## src/rtl/ao_share_arbiter.sv

```systemverilog
// Four-way round-robin arbiter that evaluates (a&b)|(c&d) on the granted operand slice
// and holds the result until it is acknowledged or the ack timeout expires.
// Optional macro AO_ARB_CNT_EN enables the saturating completed-transaction counter on done_cnt.
module ao_share_arbiter #(
  parameter int ACK_TIMEOUT = 8
) (
  input  logic        clk,
  input  logic        rst,
  input  logic [3:0]  req,
  input  logic [15:0] opnd,
  output logic [3:0]  gnt,
  output logic        res_valid,
  output logic        res_f,
  output logic [1:0]  res_id,
  input  logic        res_ack,
  output logic        to_err,
  output logic [7:0]  done_cnt
);

  localparam int CW = (ACK_TIMEOUT < 2) ? 1 : $clog2(ACK_TIMEOUT + 1);
  localparam logic [CW-1:0] TMO_LIMIT = CW'(ACK_TIMEOUT);
  localparam bit TMO_EN = (ACK_TIMEOUT > 0);

  typedef enum logic [1:0] {
    IDLE  = 2'd0,
    GRANT = 2'd1,
    RESP  = 2'd2
  } state_t;

  state_t        state_q, state_d;
  logic [1:0]    ptr_q, ptr_d;
  logic [1:0]    win_q, win_d;
  logic [3:0]    gnt_q, gnt_d;
  logic          res_valid_q, res_valid_d;
  logic          res_f_q, res_f_d;
  logic [1:0]    res_id_q, res_id_d;
  logic          to_err_q, to_err_d;
  logic [CW-1:0] tmo_cnt_q, tmo_cnt_d;

  logic [1:0]    rr_idx;
  logic [1:0]    rr_cand;
  logic          rr_hit;
  logic [3:0]    win_slice;
  logic          win_f;

  // Scan from the farthest offset down so the requester closest to ptr wins.
  always_comb begin
    rr_hit  = 1'b0;
    rr_idx  = ptr_q;
    rr_cand = ptr_q;
    for (int k = 3; k >= 0; k--) begin
      rr_cand = ptr_q + 2'(k);
      if (req[rr_cand]) begin
        rr_hit = 1'b1;
        rr_idx = rr_cand;
      end
    end
  end

  assign win_slice = opnd[{win_q, 2'b00} +: 4];
  assign win_f     = (win_slice[3] & win_slice[2]) | (win_slice[1] & win_slice[0]);

  always_comb begin
    state_d     = state_q;
    ptr_d       = ptr_q;
    win_d       = win_q;
    gnt_d       = gnt_q;
    res_valid_d = res_valid_q;
    res_f_d     = res_f_q;
    res_id_d    = res_id_q;
    to_err_d    = 1'b0;
    tmo_cnt_d   = tmo_cnt_q;

    case (state_q)
      IDLE: begin
        gnt_d = 4'b0000;
        if (rr_hit) begin
          gnt_d   = 4'(4'b0001 << rr_idx);
          win_d   = rr_idx;
          ptr_d   = rr_idx + 2'd1;
          state_d = GRANT;
        end
      end

      GRANT: begin
        gnt_d       = 4'b0000;
        res_f_d     = win_f;
        res_id_d    = win_q;
        res_valid_d = 1'b1;
        tmo_cnt_d   = '0;
        state_d     = RESP;
      end

      RESP: begin
        // An ack on the very edge the counter expires still counts as a completion.
        if (res_ack) begin
          res_valid_d = 1'b0;
          state_d     = IDLE;
        end else if (TMO_EN) begin
          tmo_cnt_d = tmo_cnt_q + 1'b1;
          if (tmo_cnt_d == TMO_LIMIT) begin
            res_valid_d = 1'b0;
            to_err_d    = 1'b1;
            state_d     = IDLE;
          end
        end
      end

      default: begin
        gnt_d       = 4'b0000;
        res_valid_d = 1'b0;
        state_d     = IDLE;
      end
    endcase
  end

  always_ff @(posedge clk or posedge rst) begin
    if (rst) begin
      state_q     <= IDLE;
      ptr_q       <= 2'd0;
      win_q       <= 2'd0;
      gnt_q       <= 4'b0000;
      res_valid_q <= 1'b0;
      res_f_q     <= 1'b0;
      res_id_q    <= 2'd0;
      to_err_q    <= 1'b0;
      tmo_cnt_q   <= '0;
    end else begin
      state_q     <= state_d;
      ptr_q       <= ptr_d;
      win_q       <= win_d;
      gnt_q       <= gnt_d;
      res_valid_q <= res_valid_d;
      res_f_q     <= res_f_d;
      res_id_q    <= res_id_d;
      to_err_q    <= to_err_d;
      tmo_cnt_q   <= tmo_cnt_d;
    end
  end

  assign gnt       = gnt_q;
  assign res_valid = res_valid_q;
  assign res_f     = res_f_q;
  assign res_id    = res_id_q;
  assign to_err    = to_err_q;

`ifdef AO_ARB_CNT_EN
  logic [7:0] done_cnt_q, done_cnt_d;

  // Only acknowledged completions count; timeouts leave the counter alone.
  always_comb begin
    done_cnt_d = done_cnt_q;
    if ((state_q == RESP) && res_ack && (done_cnt_q != 8'hFF)) begin
      done_cnt_d = done_cnt_q + 8'd1;
    end
  end

  always_ff @(posedge clk or posedge rst) begin
    if (rst) begin
      done_cnt_q <= 8'd0;
    end else begin
      done_cnt_q <= done_cnt_d;
    end
  end

  assign done_cnt = done_cnt_q;
`else
  assign done_cnt = 8'h00;
`endif

endmodule
```

## config.mk

```make
export PLATFORM = asap7
export DESIGN_NAME = ao_share_arbiter
export DESIGN_NICKNAME = d
export VERILOG_FILES = /design/src/rtl/ao_share_arbiter.sv
export SDC_FILE = /design/constraint.sdc
export NUM_CORES = 1
export LEC_CHECK = 0
export ABC_AREA = 1
export BUFFER_PORTS_ARGS = -buffer_cell BUFx2_ASAP7_75t_R
export CORE_ASPECT_RATIO = 0.8
export CORE_MARGIN = 0.75
export CORE_UTILIZATION = 45
export CORNER = TC
export CTS_BUF_LIST = BUFx16f_ASAP7_75t_R
export DETAILED_ROUTE_END_ITERATION = 6
export GPL_TIMING_DRIVEN = 0
export PLACE_DENSITY_LB_ADDON = 0.05
export SYNTH_ARGS = -nofsm -noshare
export SYNTH_HDL_FRONTEND = slang
export SYNTH_SLANG_ARGS = --single-unit
```

## constraint.sdc

```tcl
# times in ps, capacitances in fF
create_clock -name clk -period 390 [get_ports clk]
set_clock_uncertainty 20 [all_clocks]
set_input_delay 19.5 -clock clk [delete_from_list [all_inputs] [get_ports clk]]
set_output_delay 19.5 -clock clk [all_outputs]
set_load 1 [all_outputs]
```

## asap7_excerpts/config.mk

```make
# Some lines of asap7/config.mk
# The design's config.mk overrides what is set with ?=.
export DONT_USE_CELLS          = *x1p*_ASAP7* *xp*_ASAP7*
export DONT_USE_CELLS          += SDF* ICG*
export PLACE_DENSITY ?= 0.60
export MIN_ROUTING_LAYER       ?= M2
export MIN_CLK_ROUTING_LAYER   ?= M4
export MAX_ROUTING_LAYER       ?= M7
```

## asap7_excerpts/tech.lef

```lef
# Some lines of asap7/lef/asap7_tech_1x_201209.lef
LAYER M2
  TYPE ROUTING ;
  DIRECTION HORIZONTAL ;
  WIDTH 0.018 ;
  PITCH 0.045 0.036 ;
END M2
LAYER M3
  TYPE ROUTING ;
  DIRECTION VERTICAL ;
  PITCH 0.036 ;
  WIDTH 0.018 ;
END M3
LAYER M4
  TYPE ROUTING ;
  DIRECTION HORIZONTAL ;
  PITCH 0.048 ;
  WIDTH 0.024 ;
END M4
LAYER M5
  TYPE ROUTING ;
  DIRECTION VERTICAL ;
  PITCH 0.048 ;
  WIDTH 0.024 ;
END M5
LAYER M6
  TYPE ROUTING ;
  DIRECTION HORIZONTAL ;
  PITCH 0.064 ;
  WIDTH 0.032 ;
END M6
LAYER M7
  TYPE ROUTING ;
  DIRECTION VERTICAL ;
  PITCH 0.064 ;
  WIDTH 0.032 ;
  TYPE ROUTING ;
  DIRECTION VERTICAL ;
END M7
# Some lines of asap7/lef/asap7sc7p5t_28_R_1x_220121a.lef
SITE asap7sc7p5t
  CLASS CORE ;
  SIZE 0.054 BY 0.270 ;
END asap7sc7p5t
```

## asap7_excerpts/setRC.tcl

```tcl
# Some lines of asap7/setRC.tcl
# kohm/um and fF/um, for estimates until the routed wires are extracted.
set_layer_rc -layer M2 -resistance 4.62311E-02 -capacitance 1.84542E-01
set_layer_rc -layer M3 -resistance 3.63251E-02 -capacitance 1.53955E-01
set_layer_rc -layer M4 -resistance 2.03083E-02 -capacitance 1.89434E-01
set_layer_rc -layer M5 -resistance 1.93005E-02 -capacitance 1.71593E-01
set_layer_rc -layer M6 -resistance 1.18619E-02 -capacitance 1.76146E-01
set_layer_rc -layer M7 -resistance 1.25311E-02 -capacitance 1.47030E-01
set_wire_rc -signal -resistance 3.23151E-02 -capacitance 1.73323E-01
set_wire_rc -clock -resistance 5.13971E-02 -capacitance 1.44549E-01
```

## asap7_excerpts/cells.lib

```liberty
/* An excerpt, not the whole library; the values are those that the flow read. It holds, for a
   selection of cell families, the type with the most total area after synthesis (run 1). Some cells
   of the worst setup path after synthesis (run 1) are included. Some of that path's arcs have their
   delay table, in full. Of an arc's conditions, only those that set its delay on the path are kept.
   Further tables are examples, with their first few index points only. All files have the units and
   conditions of the first. Everything else is left out. */
/* asap7/lib/NLDM/asap7sc7p5t_INVBUF_RVT_TT_nldm_220122.lib.gz */
library (asap7sc7p5t_INVBUF_RVT_TT_nldm_211120) {
  delay_model : table_lookup;
  capacitive_load_unit (1,ff);
  leakage_power_unit : "1pW";
  time_unit : "1ps";
  voltage_unit : "1V";
  nom_temperature : 25;
  nom_voltage : 0.7;
  operating_conditions (PVT_0P7V_25C) {
    process : 1;
    temperature : 25;
    voltage : 0.7;
  }
  cell (INVx1_ASAP7_75t_R) {
    area : 0.04374;
    leakage_power () {
      value : 51.1588;
    }
    pin (Y) {
      direction : output;
      function : "!A";
    }
    pin (A) {
      direction : input;
      capacitance : 0.619928;
    }
  }
}
/* asap7/lib/NLDM/asap7sc7p5t_OA_RVT_TT_nldm_211120.lib.gz */
library (asap7sc7p5t_OA_RVT_TT_nldm_211120) {
  cell (OAI21x1_ASAP7_75t_R) {
    area : 0.11664;
    leakage_power () {
      value : 140.085;
    }
    pin (Y) {
      direction : output;
      function : "(!A1 * !A2) + (!B)";
    }
    pin (A1) {
      direction : input;
      capacitance : 1.1124;
    }
    pin (A2) {
      direction : input;
      capacitance : 0.952497;
    }
    pin (B) {
      direction : input;
      capacitance : 1.25069;
    }
  }
}
/* asap7/lib/NLDM/asap7sc7p5t_SEQ_RVT_TT_nldm_220123.lib */
library (asap7sc7p5t_SEQ_RVT_TT_nldm_220123) {
  power_lut_template (passive_power_template_7x1) {
    variable_1 : input_transition_time;
  }
  cell (DFFASRHQNx1_ASAP7_75t_R) {
    area : 0.37908;
    leakage_power () {
      value : 288.555;
    }
    pin (QN) {
      direction : output;
      function : "IQN";
    }
    pin (CLK) {
      direction : input;
      capacitance : 0.462899;
      internal_power () {
        when : "(!D * !RESETN * !SETN * !QN)";
        rise_power (passive_power_template_7x1) {
          index_1 ("5, 10, 20");
          values ( \
            "0.267014, 0.264108, 0.259228" \
          );
        }
      }
    }
    pin (D) {
      direction : input;
      capacitance : 0.561679;
    }
    pin (RESETN) {
      direction : input;
      capacitance : 0.73979;
    }
    pin (SETN) {
      direction : input;
      capacitance : 1.07945;
    }
    ff (IQN,IQNN) {
      clear : "!SETN";
      clocked_on : "CLK";
      next_state : "!D";
      preset : "!RESETN";
    }
  }
}
/* asap7/lib/NLDM/asap7sc7p5t_SIMPLE_RVT_TT_nldm_211120.lib.gz */
library (asap7sc7p5t_SIMPLE_RVT_TT_nldm_211120) {
  lu_table_template (delay_template_7x7_x1) {
    variable_1 : input_net_transition;
    variable_2 : total_output_net_capacitance;
  }
  cell (NAND2x1_ASAP7_75t_R) {
    area : 0.08748;
    leakage_power () {
      value : 91.2355;
    }
    pin (Y) {
      direction : output;
      function : "(!A) + (!B)";
      timing () {
        related_pin : "A";
        timing_sense : negative_unate;
        timing_type : combinational;
        cell_rise (delay_template_7x7_x1) {
          index_1 ("5, 10, 20, 40, 80, 160, 320");
          index_2 ("0.72, 1.44, 2.88, 5.76, 11.52, 23.04, 46.08");
          values ( \
            "10.3771, 13.3413, 19.1228, 30.5845, 53.379, 98.8811, 189.833", \
            "12.0925, 15.154, 20.9162, 32.3863, 55.2153, 100.62, 191.583", \
            "15.7507, 18.7545, 24.5881, 36.0576, 58.8838, 104.254, 195.214", \
            "21.3315, 25.3203, 32.1452, 43.7216, 66.2966, 111.945, 202.613", \
            "29.1912, 34.8475, 43.9521, 58.3469, 81.6269, 126.7, 217.199", \
            "40.4332, 48.1528, 60.5689, 80.4883, 110.823, 157.212, 247.532", \
            "57.4361, 67.6185, 84.5849, 111.54, 153.242, 214.379, 309.309" \
          );
        }
      }
    }
    pin (A) {
      direction : input;
      capacitance : 0.990183;
    }
    pin (B) {
      direction : input;
      capacitance : 0.990331;
    }
  }
  cell (NOR2x1_ASAP7_75t_R) {
    area : 0.08748;
    leakage_power () {
      value : 82.0628;
    }
    pin (Y) {
      direction : output;
      function : "(!A * !B)";
    }
    pin (A) {
      direction : input;
      capacitance : 1.00136;
    }
    pin (B) {
      direction : input;
      capacitance : 1.01718;
    }
  }
  cell (XOR2x2_ASAP7_75t_R) {
    area : 0.16038;
    pin (Y) {
      direction : output;
      function : "(A * !B) + (!A * B)";
      timing () {
        related_pin : "B";
        timing_sense : negative_unate;
        timing_type : combinational;
        when : "A";
        cell_rise (delay_template_7x7_x1) {
          index_1 ("5, 10, 20, 40, 80, 160, 320");
          index_2 ("1.44, 2.88, 5.76, 11.52, 23.04, 46.08, 92.16");
          values ( \
            "32.5345, 36.3248, 42.84, 54.7157, 77.7193, 123.356, 214.509", \
            "34.2749, 38.0655, 44.5554, 56.4433, 79.4343, 125.095, 216.234", \
            "37.7394, 41.5295, 48.0387, 59.902, 82.9035, 128.555, 219.702", \
            "43.6157, 47.4716, 53.9766, 65.8144, 88.7999, 134.452, 225.6", \
            "52.0016, 55.7896, 62.2897, 74.1808, 97.1982, 142.854, 233.986", \
            "63.9462, 67.7605, 74.2719, 86.1931, 109.219, 154.952, 246.014", \
            "81.2097, 85.0174, 91.5746, 103.507, 126.559, 172.199, 263.328" \
          );
        }
      }
    }
    pin (A) {
      direction : input;
      capacitance : 0.920837;
    }
    pin (B) {
      direction : input;
      capacitance : 0.972031;
    }
  }
}
```

The excerpt's cells in the synthesized netlist (run 1)
{"cell_type": "DFFASRHQNx1", "count": 19, "area_um2": 7.203}
{"cell_type": "NOR2x1", "count": 17, "area_um2": 1.487}
{"cell_type": "INVx1", "count": 33, "area_um2": 1.443}
{"cell_type": "NAND2x1", "count": 14, "area_um2": 1.225}
{"cell_type": "OAI21x1", "count": 9, "area_um2": 1.050}
{"cell_type": "XOR2x2", "count": 2, "area_um2": 0.321}
{"cell_type": "types not in the excerpt (19)", "count": 60, "area_um2": 6.153}
{"cell_type": "all cells", "count": 154, "area_um2": 18.881}

Cell delays on the worst setup path before layout (run 1)
OpenSTA, ideal clock, no wires.
{"block": "synth_launch", "path_type": "register to register", "launch_clk_at_ps": 0.0}
{"cell_type": "DFFASRHQNx1", "arc": "CLK to QN", "edges": "rise to fall", "input_transition_ps": 0.0, "load_fF": 3.28, "arc_delay_ps": 67.4, "t_out_ps": 67.4}
{"cell_type": "BUFx12f", "arc": "A to Y", "edges": "fall to fall", "input_transition_ps": 40.7, "load_fF": 10.37, "arc_delay_ps": 29.7, "t_out_ps": 97.0}
{"cell_type": "XOR2x2", "arc": "B to Y", "edges": "fall to rise", "input_transition_ps": 12.6, "load_fF": 3.15, "arc_delay_ps": 39.6, "t_out_ps": 136.6}
{"cell_type": "INVx2", "arc": "A to Y", "edges": "rise to fall", "input_transition_ps": 20.0, "load_fF": 1.96, "arc_delay_ps": 10.8, "t_out_ps": 147.4}
{"cell_type": "NAND2x1", "arc": "A to Y", "edges": "fall to rise", "input_transition_ps": 11.3, "load_fF": 1.98, "arc_delay_ps": 17.8, "t_out_ps": 165.2}
{"cell_type": "NAND2x1", "arc": "B to Y", "edges": "rise to fall", "input_transition_ps": 25.7, "load_fF": 1.13, "arc_delay_ps": 12.8, "t_out_ps": 178.0}
{"cell_type": "AOI21x1", "arc": "B to Y", "edges": "fall to rise", "input_transition_ps": 14.8, "load_fF": 2.33, "arc_delay_ps": 19.8, "t_out_ps": 197.8}
{"cell_type": "NOR2x1", "arc": "B to Y", "edges": "rise to fall", "input_transition_ps": 27.9, "load_fF": 2.29, "arc_delay_ps": 20.0, "t_out_ps": 217.8}
{"cell_type": "INVx1", "arc": "A to Y", "edges": "fall to rise", "input_transition_ps": 23.3, "load_fF": 1.67, "arc_delay_ps": 17.1, "t_out_ps": 234.9}
{"cell_type": "AOI21x1", "arc": "A1 to Y", "edges": "rise to fall", "input_transition_ps": 20.5, "load_fF": 2.04, "arc_delay_ps": 16.8, "t_out_ps": 251.7}
{"cell_type": "NAND2x2", "arc": "B to Y", "edges": "fall to rise", "input_transition_ps": 22.7, "load_fF": 0.56, "arc_delay_ps": 11.8, "t_out_ps": 263.6}
{"block": "synth_capture", "arrival_time_ps": 263.6, "t_required_ps": 348.8, "slack_ps": 85.2}

==> results of run 1 <==
[Yosys cell counts, drive strengths merged]
master and instances:
INV 35, DFFASRHQN 19, NOR2 18, NAND2 16, BUF 10, AND3 9
OAI21 9, AO21 8, AOI21 7, AND2 6, AO221 4, OA21 3
AO22 2, XOR2 2, AO32 1, AOI22 1, NAND3 1, NOR3 1
TIEHI 1, TIELO 1
[worst paths after layout]
kind	end	cells past startpoint
setup / recovery	ptr_q[1]	10
hold / removal	to_err	2
setup reg to reg	ptr_q[1]	10
hold reg to reg	res_valid	1
max in group asynchronous	gnt[2]	2
min in group clk	to_err	4
[report_power, final]
group          switching, mW  internal [mW]  leakage [nW]
Clock                 0.0227         0.0539          1.59
Sequential            0.0194         0.0843          3.10
Combinational          0.149          0.100          11.8
[cells by family (layout without fill, tap and decap cells)]
| kind of cell | count (synthesis) | after routing | synth area share [%] |
|---|---|---|---|
| compound gates | 35 | 35 | 21.1 |
| xor+xnor | 2 | 2 | 1.70 |
| buf+inv | 45 | 80 | 13.3 |
| flops | 19 | 19 | 38.1 |
| other cells | 2 | 27 | 0.463 |
| simple gates | 51 | 51 | 25.3 |
[layout make-up]
cell class / instances / share of cell area, %
Clock inverter: 1 / 0.238
Sequential cell: 19 / 29.4
Multi-Input combinational cell: 88 / 37.1
Buffer: 10 / 3.75
Inverter: 35 / 6.49
Tap cell: 42 / 5.00
Clock buffer: 3 / 3.93
Tie cell: 27 / 4.82
Timing Repair Buffer: 31 / 9.23
[layer usage]
layer | wire length [um] | global-route usage [%] | vias to the layer above
M7 | 0 | 0 | -
M1 | - | - | 566
M3 | 162 | 14.9 | 72
M6 | 0 | 0 | 0
M5 | 5 | 1.86 | 0
M2 | 157 | 17.5 | 736
M4 | 43 | 2.58 | 9
[state kept, by name (all words and copies together) (netlist names)]
register and flops:
state_q 2, res_f 1, res_valid 1, ptr_q 2, tmo_cnt_q 4, gnt 4, win_q 2, to_err 1
res_id 2
==> reports/metrics.yaml, run 1 <==
dpl.cell_count: 252
syn_area_sq_um: 18.9
min_period_over_period_pct: 82.8
grt_overflow_total: 0
grt_max_degree: 20
arrival_ps: 321
drive_gt1_share_pct: 28.5
most-common-layout-cells: "BUFx2 (40), INVx1 (33), DFFASRHQNx1 (19), TIEHIx1 (19), NOR2x1 (17)"
r2r-start: "ptr_q[0]"
drt_iter0_markers: 18
routed_wl_um: 369
fillCellCount: 247
placementRows: 21
drv_slew: 0
vias: 1383
power_leakage_nw: 16.5
yosysSeqAreaShare_pct: 38.1
syn_to_final_growth_pct: 29.7
min_path_type: "primary input to async pin"
cts_hold_buf: 0
seq_area_sq_um: 7.20
fmax_mhz: 3100
antenna_left: 0
grt_first_pass_wirelength_um: 611
routabilityCongestion: 0.549
dp_slack_ps: 65.2
worstPathCellList: "BUFx12f, XOR2x2, INVx2, NAND2x1, NAND2x1, AOI21x1, NOR2x1, INVx1, AOI21x1, NAND2x2"
setup_ws_ps: 67.1
core-area_sq_um: 41.0
cts_made_buffers: 3
path_max_fanout: 10
drtPass1Iterations: 3
clockBufferDepth: 2
post-cts-setup-buffers: 0
portBuffers: 31
power_uw: 430
slew_headroom_pct: 48.2
multi_input_area_sq_um: 9.08
synth.largest_area_cell: "DFFASRHQNx1"
grt_use_total_pct: 7.53
rrSetupSlack_ps: 67
vias_per_cell: 5.40
place_area_sq_um: 23.5
outcome: "complete, no violations"
hold_viol_final: 0
yosysWarnings: 1
power.density_mw_per_mm2: 17600
syn_area_per_cell_sq_um: 0.123
synth_top_area_share_pct: 38.1
tns_ps: 0
path_delay_family: "flip-flops"
cp_num_buf_inv: 3
layout.nets: 238
netlist_instances: 154
detailed_place_hpwl_um: 301
drc: 0
clk_pin_slew_ps: 10
irDropWorstVdd_mv: 4.94
hold-worst-slack_ps: 2.12
tightest_slew_ps: 166
first_global_vias: 1444
clk_latency_ps: 35
synth.area.top_cells: "DFFASRHQNx1 (38%), NOR2x1 (7.9%), INVx1 (7.6%)"
critPathSlowestCell: "DFFASRHQNx1"
final-setup-viol-count: 0
cp-end-kind: "register"
clockRootBuffer: "BUFx16f"
post-route-min-period_ps: 323
slowest_delay_ps: 72
cts_tree: "done"
cp_data_required_time_ps: 388
drv_cap: 0
worstSetupPathType: "register to register"
rsz0062_at_grt: "false"
die_x_um: 8.74
stdcell_count: 256
diodes: 0
routedWlPerCell_um: 1.44
postCtsResizedCells: 0
critPathLaunch: "ptr_q[0]"
synth_cell_types: 25
die_y_um: 7.29
final_common_cell: "BUFx2"
final_design_area_no_fill_sq_um: 24.5
dieArea_sq_um: 63.8
critPathLaunchType: "register"
synth_seq_cells: 19
htree_levels: 1
fin_util_pct: 59.7
clkSinkCount: 19
start_util_pct: 46.0
ios: 40
Note: power is estimated with default switching activity, not from simulation.
==> run 2: changes to the inputs <==
--- a/config.mk
+++ b/config.mk
@@ -5,7 +5,7 @@
 export SDC_FILE = /design/constraint.sdc
 export NUM_CORES = 1
 export LEC_CHECK = 0
-export ABC_AREA = 1
+export ABC_AREA = 0
 export BUFFER_PORTS_ARGS = -buffer_cell BUFx2_ASAP7_75t_R
 export CORE_ASPECT_RATIO = 0.8
 export CORE_MARGIN = 0.75
==> constraint.sdc (replaced) <==
# times in ps, capacitances in fF
create_clock -name clk -period 290 [get_ports clk]
set_clock_uncertainty 20 [all_clocks]
set_input_delay 14.5 -clock clk [delete_from_list [all_inputs] [get_ports clk]]
set_output_delay 14.5 -clock clk [all_outputs]
set_load 1 [all_outputs]
==> reports/metrics.yaml, run 2 <==
power_leakage_nw: 15.0  # -9.3%
rsz0062_at_grt: "false"
grt_use_m2_pct: 17.3  # -0.23 points
drc: 0  # unchanged
drt_iter0_markers: 28  # +10
combPwrFrac_pct: 45.3  # -13 points
rr_endpoint: "gnt[3]"
synth_most_common_cell: "INVx1"
critPathLaunchType: "register"
cts_made_buffers: 3  # unchanged
r2r-start: "ptr_q[1]"
clk_pin_slew_ps: 10  # about the same
min_path_type: "primary input to async pin"
vias_per_cell: 5.51  # +2.0%
synth.largest_area_cell: "DFFASRHQNx1"
start_util_pct: 47.2  # +1.2 points
m4_usage_pct: 3.75  # +1.2 points
slew_headroom_pct: 51.2  # +2.9 points
cp-end-kind: "register"
core-area_sq_um: 34.1  # -17%
synth-adder-area-share_pct: 0  # unchanged
clockRootBuffer: "BUFx16f"
worstSetupPathType: "register to register"
final_common_cell: "BUFx2"
synth_cell_types: 30  # +20%
routed_wl_um: 299  # -19%
netlist_instances: 117  # -24%
use_m3_pct: 12.4  # -2.5 points
detailed_place_hpwl_um: 237  # -21%
diodes: 0  # unchanged
irDropWorstVdd_mv: 5.44  # +10%
die_x_um: 8.19  # -6.4%
internal_power_uw: 289  # +21%
most-common-layout-cells: "BUFx2 (41), INVx1 (20), DFFASRHQNx1 (19), TIEHIx1 (19), OA21x2 (10)"
p_seq_share_pct: 31.9  # +7.7 points
p_sw_uw: 160  # -16%
layout.nets: 203  # -15%
portBuffers: 31  # unchanged
tightest_slew_ps: 156  # -9.33 ps
routabilityCongestion: 0.554  # +0.93%
drv_cap: 0  # unchanged
postCtsResizedCells: 0  # unchanged
synth.area.top_cells: "DFFASRHQNx1 (45%), OA21x2 (6.3%), INVx1 (5.4%)"
fmax_mhz: 3720  # +20%
p_sw_share_pct: 35.6  # -8.8 points
cts_tree: "done"
antenna_left: 0  # unchanged
routedWlPerCell_um: 1.38  # -4.4%
synth-main-ff-cell: "DFFASRHQNx1"
grt_use_total_pct: 6.99  # -0.54 points
post-route-min-period_ps: 269  # -53.8 ps
power.density_mw_per_mm2: 20700  # +18%
yosysWarnings: 1  # unchanged
grt_first_pass_wirelength_um: 507  # -17%
busiest_layer: "M2"
grt_max_degree: 20  # unchanged
yosysSeqAreaShare_pct: 44.7  # +6.6 points
hold_viol_final: 0  # unchanged
clockPowerShare_pct: 22.8  # +5.0 points
synth_xor_area_share_pct: 0  # -1.7 points
dieArea_sq_um: 56.1  # -12%
ios: 40  # unchanged
dp_slack_ps: 25.8  # -39.4 ps
placementRows: 19  # -9.5%
reg2regPathDepth: 5  # -5
drv_slew: 0  # unchanged
syn_to_final_growth_pct: 35.0
drtPass1Iterations: 2  # -1
postSynth.asyncResetShare_pct: 100  # unchanged
drive_gt1_share_pct: 38.0  # +9.5 points
outcome: "complete, no violations"
synth_seq_cells: 19  # unchanged
rrSetupSlack_ps: 21  # -46 ps
syn_area_per_cell_sq_um: 0.138  # +12%
synth_top_area_share_pct: 44.7  # +6.6 points
htree_levels: 1  # unchanged
final-setup-viol-count: 0  # unchanged
path_max_fanout: 7  # -3
setup_ws_ps: 20.9  # -46.2 ps
syn_area_sq_um: 16.1  # -15%
synth_comb_area_leader: "simple AND/OR/NAND/NOR gates"
tns_ps: 0  # unchanged
first_global_vias: 1168  # -19%
vias: 1196  # -14%
fillCellCount: 182  # -26%
min_period_over_period_pct: 92.8  # +10 points
cp_data_required_time_ps: 289  # -99 ps
clkSinkCount: 19  # unchanged
synth-compound-area-share_pct: 21.6  # +0.48 points
synth-simple-area-share_pct: 22.0  # -3.3 points
grt_overflow_total: 0  # unchanged
arrival_ps: 268  # -53 ps
die_y_um: 6.85  # -6.1%
clockBufferDepth: 2  # unchanged
synth_commonest_cells: "INVx1 (20), DFFASRHQNx1 (19), OA21x2 (10)"
clk_latency_ps: 36  # about the same
[run 2: changes by cell type after synthesis, moves of 3 or more]
cell | previous run | this run
AND3x1 | 9 | 6
AOI21x1 | 7 | 2
INVx1 | 33 | 20
NAND2x1 | 14 | 6
NOR2x1 | 17 | 2
OA21x2 | 3 | 10
OAI21x1 | 9 | 2
OR3x1 | 0 | 7
[run 2: worst max-delay path by stage]
stage          startpoint  cells after the start      endpoint  slack (ps)
2_1_floorplan    ptr_q[1]                      5        gnt[3]          37
3_3_place_gp     ptr_q[1]                      5        gnt[3]          27
3_5_place_dp     ptr_q[1]                      5        gnt[3]          26
4_1_cts          ptr_q[1]                      5        gnt[3]          23
5_1_grt        state_q[1]                      5  tmo_cnt_q[1]          16
6_report         ptr_q[1]                      5        gnt[3]          21
[run 2: repair_timing]
| action | in CTS | in global routing |
|---|---|---|
| endpoints found under the hold margin | 22 | 0 |
| setup buffers | 0 | 0 |
| hold buffers | 2 | 0 |
[run 2: area by class of cell]
cell class                      instances  area (sq um)  area share [%]
Sequential cell                        19          7.20            33.2
Multi-Input combinational cell         65          7.01            32.3
Timing Repair Buffer                   33          2.41            11.1
Tie cell                               27          1.18            5.44
Tap cell                               38          1.11            5.10
Inverter                               22          1.06            4.90
Clock buffer                            3         0.962            4.43
Buffer                                  9         0.729            3.36
Clock inverter                          1        0.0583           0.268
[run 2: cell families (layout without fill, tap and decap cells)]
logic type	after synthesis	in the layout
and+or+nand+nor	35	35
DFF	19	19
buffers and inverters	31	68
other	2	27
AOI/OAI and AO/OA	30	30
[run 2: critical path, cell delays in order, from the launching register on]
cell and delay (ps):
DFFASRHQNx1 74, INVx1 29, OA21x2 27, AO31x2 37, AND4x1 41, OR2x2 23
[run 2: power by group through the flow]
stage          logic (mW)  clock network [mW]  registers, mW
3_3_place_gp        0.202                   0          0.144
4_1_cts             0.205               0.103          0.143
3_5_place_dp        0.203                   0          0.144
5_1_grt             0.217               0.106          0.146
2_1_floorplan       0.167                   0          0.141
6_report            0.204               0.102          0.143
[run 2: metrics by stage]
step / power, mW / cell area (sq um) / hold WS [ps] / std cells / utilization, %
global route: 0.469 / 21.7 / 15.4 / 217 / 63.8
detailed placement: 0.348 / 20.6 / 36.4 / 211 / 60.3
finish: 0.449 / 21.7 / 12.4 / 217 / 63.8
global placement: 0.346 / 20.6 / 36.0 / 211 / 60.3
CTS: 0.452 / 21.7 / 12.8 / 217 / 63.8
floorplan: 0.308 / 17.2 / 11.4 / 142 / -
[run 2: metal layers]
metal,wire [um],vias up
M2,125,637
M7,0,-
M5,4,0
M3,128,70
M1,-,481
M4,40,8
M6,0,0
==> run 3: changes to the inputs <==
--- a/config.mk
+++ b/config.mk
@@ -8,7 +8,7 @@
 export ABC_AREA = 0
 export BUFFER_PORTS_ARGS = -buffer_cell BUFx2_ASAP7_75t_R
 export CORE_ASPECT_RATIO = 0.8
-export CORE_MARGIN = 0.75
+export CORE_MARGIN = 0.5
 export CORE_UTILIZATION = 45
 export CORNER = TC
 export CTS_BUF_LIST = BUFx16f_ASAP7_75t_R
==> constraint.sdc (replaced) <==
# times in ps, capacitances in fF
create_clock -name clk -period 290 [get_ports clk]
set_clock_uncertainty 20 [all_clocks]
set_input_delay 29 -clock clk [delete_from_list [all_inputs] [get_ports clk]]
set_output_delay 29 -clock clk [all_outputs]
set_load 1 [all_outputs]
==> reports/metrics.yaml, run 3 (synthesis results as in run 2) <==
outcome: "complete, no violations"
clk_latency_ps: 36  # about the same
portBuffers: 31  # unchanged
slew_headroom_pct: 50.8  # -0.31 points
critPathLaunchType: "register"
path_max_fanout: 7  # unchanged
diodes: 0  # unchanged
detailed_place_hpwl_um: 230  # -2.9%
min_path_type: "primary input to async pin"
multi_input_area_sq_um: 7.01  # unchanged
ios: 40  # unchanged
tightest_slew_ps: 157  # +1.00 ps
clk_pin_slew_ps: 9  # about the same
clockRootBuffer: "BUFx16f"
hold_viol_final: 0  # unchanged
p_seq_share_pct: 32.0  # about the same
wl_m4_um: 43  # +7.5%
cts_tree: "done"
routedWlPerCell_um: 1.33  # -3.5%
rsz0062_at_grt: "false"
cp-end-kind: "register"
min_period_over_period_pct: 92.1  # -0.67 points
syn_to_final_growth_pct: 34.0
cts_made_buffers: 3  # unchanged
postCtsResizedCells: 0  # unchanged
post-cts-setup-buffers: 0  # unchanged
worstPathCellList: "INVx1, OA21x2, AO31x2, AND4x1, OR2x2"
drtPass1Iterations: 4  # +2
grt_max_degree: 20  # unchanged
drt_iter0_markers: 31  # +11%
clkSinkCount: 19  # unchanged
core-area_sq_um: 34.1  # unchanged
vias_per_cell: 5.73  # +4.0%
die_y_um: 6.35  # -7.3%
drc: 0  # unchanged
worstSetupPathType: "register to register"
drive_gt1_share_pct: 36.7  # -1.3 points
clockPowerShare_pct: 22.6  # -0.2 points
layout.nets: 201  # -0.99%
cp_data_required_time_ps: 289  # about the same
arrival_ps: 266  # -2 ps
vias: 1232  # +3.0%
grt_overflow_total: 0  # unchanged
internal_power_uw: 289  # -0.19%
routed_wl_um: 286  # -4.3%
seq_area_sq_um: 7.20  # unchanged
m2_length_um: 118  # -5.6%
dpl.cell_count: 211  # unchanged
routabilityCongestion: 0.581  # +4.7%
post-route-min-period_ps: 267  # -1.94 ps
drv_cap: 0  # unchanged
clockBufferDepth: 2  # unchanged
critPathSlowestCell: "DFFASRHQNx1"
grt_first_pass_wirelength_um: 492  # -3.0%
slowest_delay_ps: 73  # about the same
irDropWorstVdd_mv: 5.68  # +4.4%
htree_levels: 1  # unchanged
drv_slew: 0  # unchanged
wl_m3_um: 117  # -8.6%
p_sw_share_pct: 35.5  # -0.10 points
final-setup-viol-count: 0  # unchanged
combPwrFrac_pct: 45.4  # about the same
start_util_pct: 47.2  # unchanged
final_common_cell: "BUFx2"
dieArea_sq_um: 48.8  # -13%
stdcell_count: 215  # -0.92%
fillCellCount: 182  # unchanged
die_x_um: 7.69  # -6.1%
p_sw_uw: 159  # -0.63%
power.density_mw_per_mm2: 20800  # +0.39%
power_leakage_nw: 14.8  # -1.1%
tns_ps: 0  # unchanged
fmax_mhz: 3740  # +0.72%
first_global_vias: 1145  # -2.0%
grt_use_total_pct: 7.95  # +0.96 points
cts_hold_buf: 0  # -2
placementRows: 19  # unchanged
most-common-layout-cells: "BUFx2 (39), INVx1 (21), DFFASRHQNx1 (19), TIEHIx1 (19), OA21x2 (10)"
antenna_left: 0  # unchanged
run 3: cell types whose count changed in the layout (fill, tap and decap cells not counted):
| cell | before | now |
|---|---|---|
| INVx1 | 20 | 21 |
| INVx2 | 1 | 0 |
| BUFx2 | 41 | 39 |
run 3: final timing paths:
kind | startpoint | end | slack [ps] | cells past startpoint
worst min-delay path | rst | to_err | 10 | 2
worst max-delay path | ptr_q[1] | gnt[3] | 23 | 5
worst min register to register | gnt[1] | gnt[1] | 37 | 1
max in group asynchronous | rst | gnt[3] | 212 | 2
worst max register to register | ptr_q[1] | gnt[3] | 23 | 5
min in group clk | res_ack | state_q[1] | 14 | 3
run 3: through the flow:
step	total power, mW	setup WS (ps)	hold WS [ps]	area, sq um	util [%]
floorplan	0.308	36.7	25.9	17.2	-
global placement	0.345	27.2	36.9	20.6	60.3
detailed placement	0.348	23.9	37.5	20.6	60.3
CTS	0.450	23.1	12.0	21.6	63.3
global route	0.467	14.8	14.6	21.6	63.3
finish	0.448	22.9	9.94	21.6	63.3
run 3: per-layer routing:
layer	vias up	GRT usage, %	share of wire [%]
M7	-	0	0
M6	0	0	0
M5	0	2.54	2.4
M4	11	3.67	15
M3	93	13.3	41
M2	651	20.2	41
M1	477	-	-
run 3: power groups by stage:
stage | combinational, mW | sequential [mW] | clock, mW
3_5_place_dp | 0.203 | 0.145 | 0
6_report | 0.203 | 0.143 | 0.101
4_1_cts | 0.204 | 0.144 | 0.102
5_1_grt | 0.216 | 0.146 | 0.105
2_1_floorplan | 0.167 | 0.141 | 0
3_3_place_gp | 0.202 | 0.144 | 0
run 3: layout make-up:
cell class / instances / share of cell area [%]
Tap cell: 38 / 5.14
Clock inverter: 1 / 0.203
Inverter: 22 / 4.94
Multi-Input combinational cell: 65 / 32.5
Tie cell: 27 / 5.48
Clock buffer: 3 / 4.46
Sequential cell: 19 / 33.4
Timing Repair Buffer: 31 / 10.5
Buffer: 9 / 3.38
run 3: critical path, delay by kind of cell, from the launching register on:
family	cells	cell delay (ps)
DFF	1	73
AOI/OAI and AO/OA	2	64
and+or+nand+nor	2	64
buffers and inverters	1	28
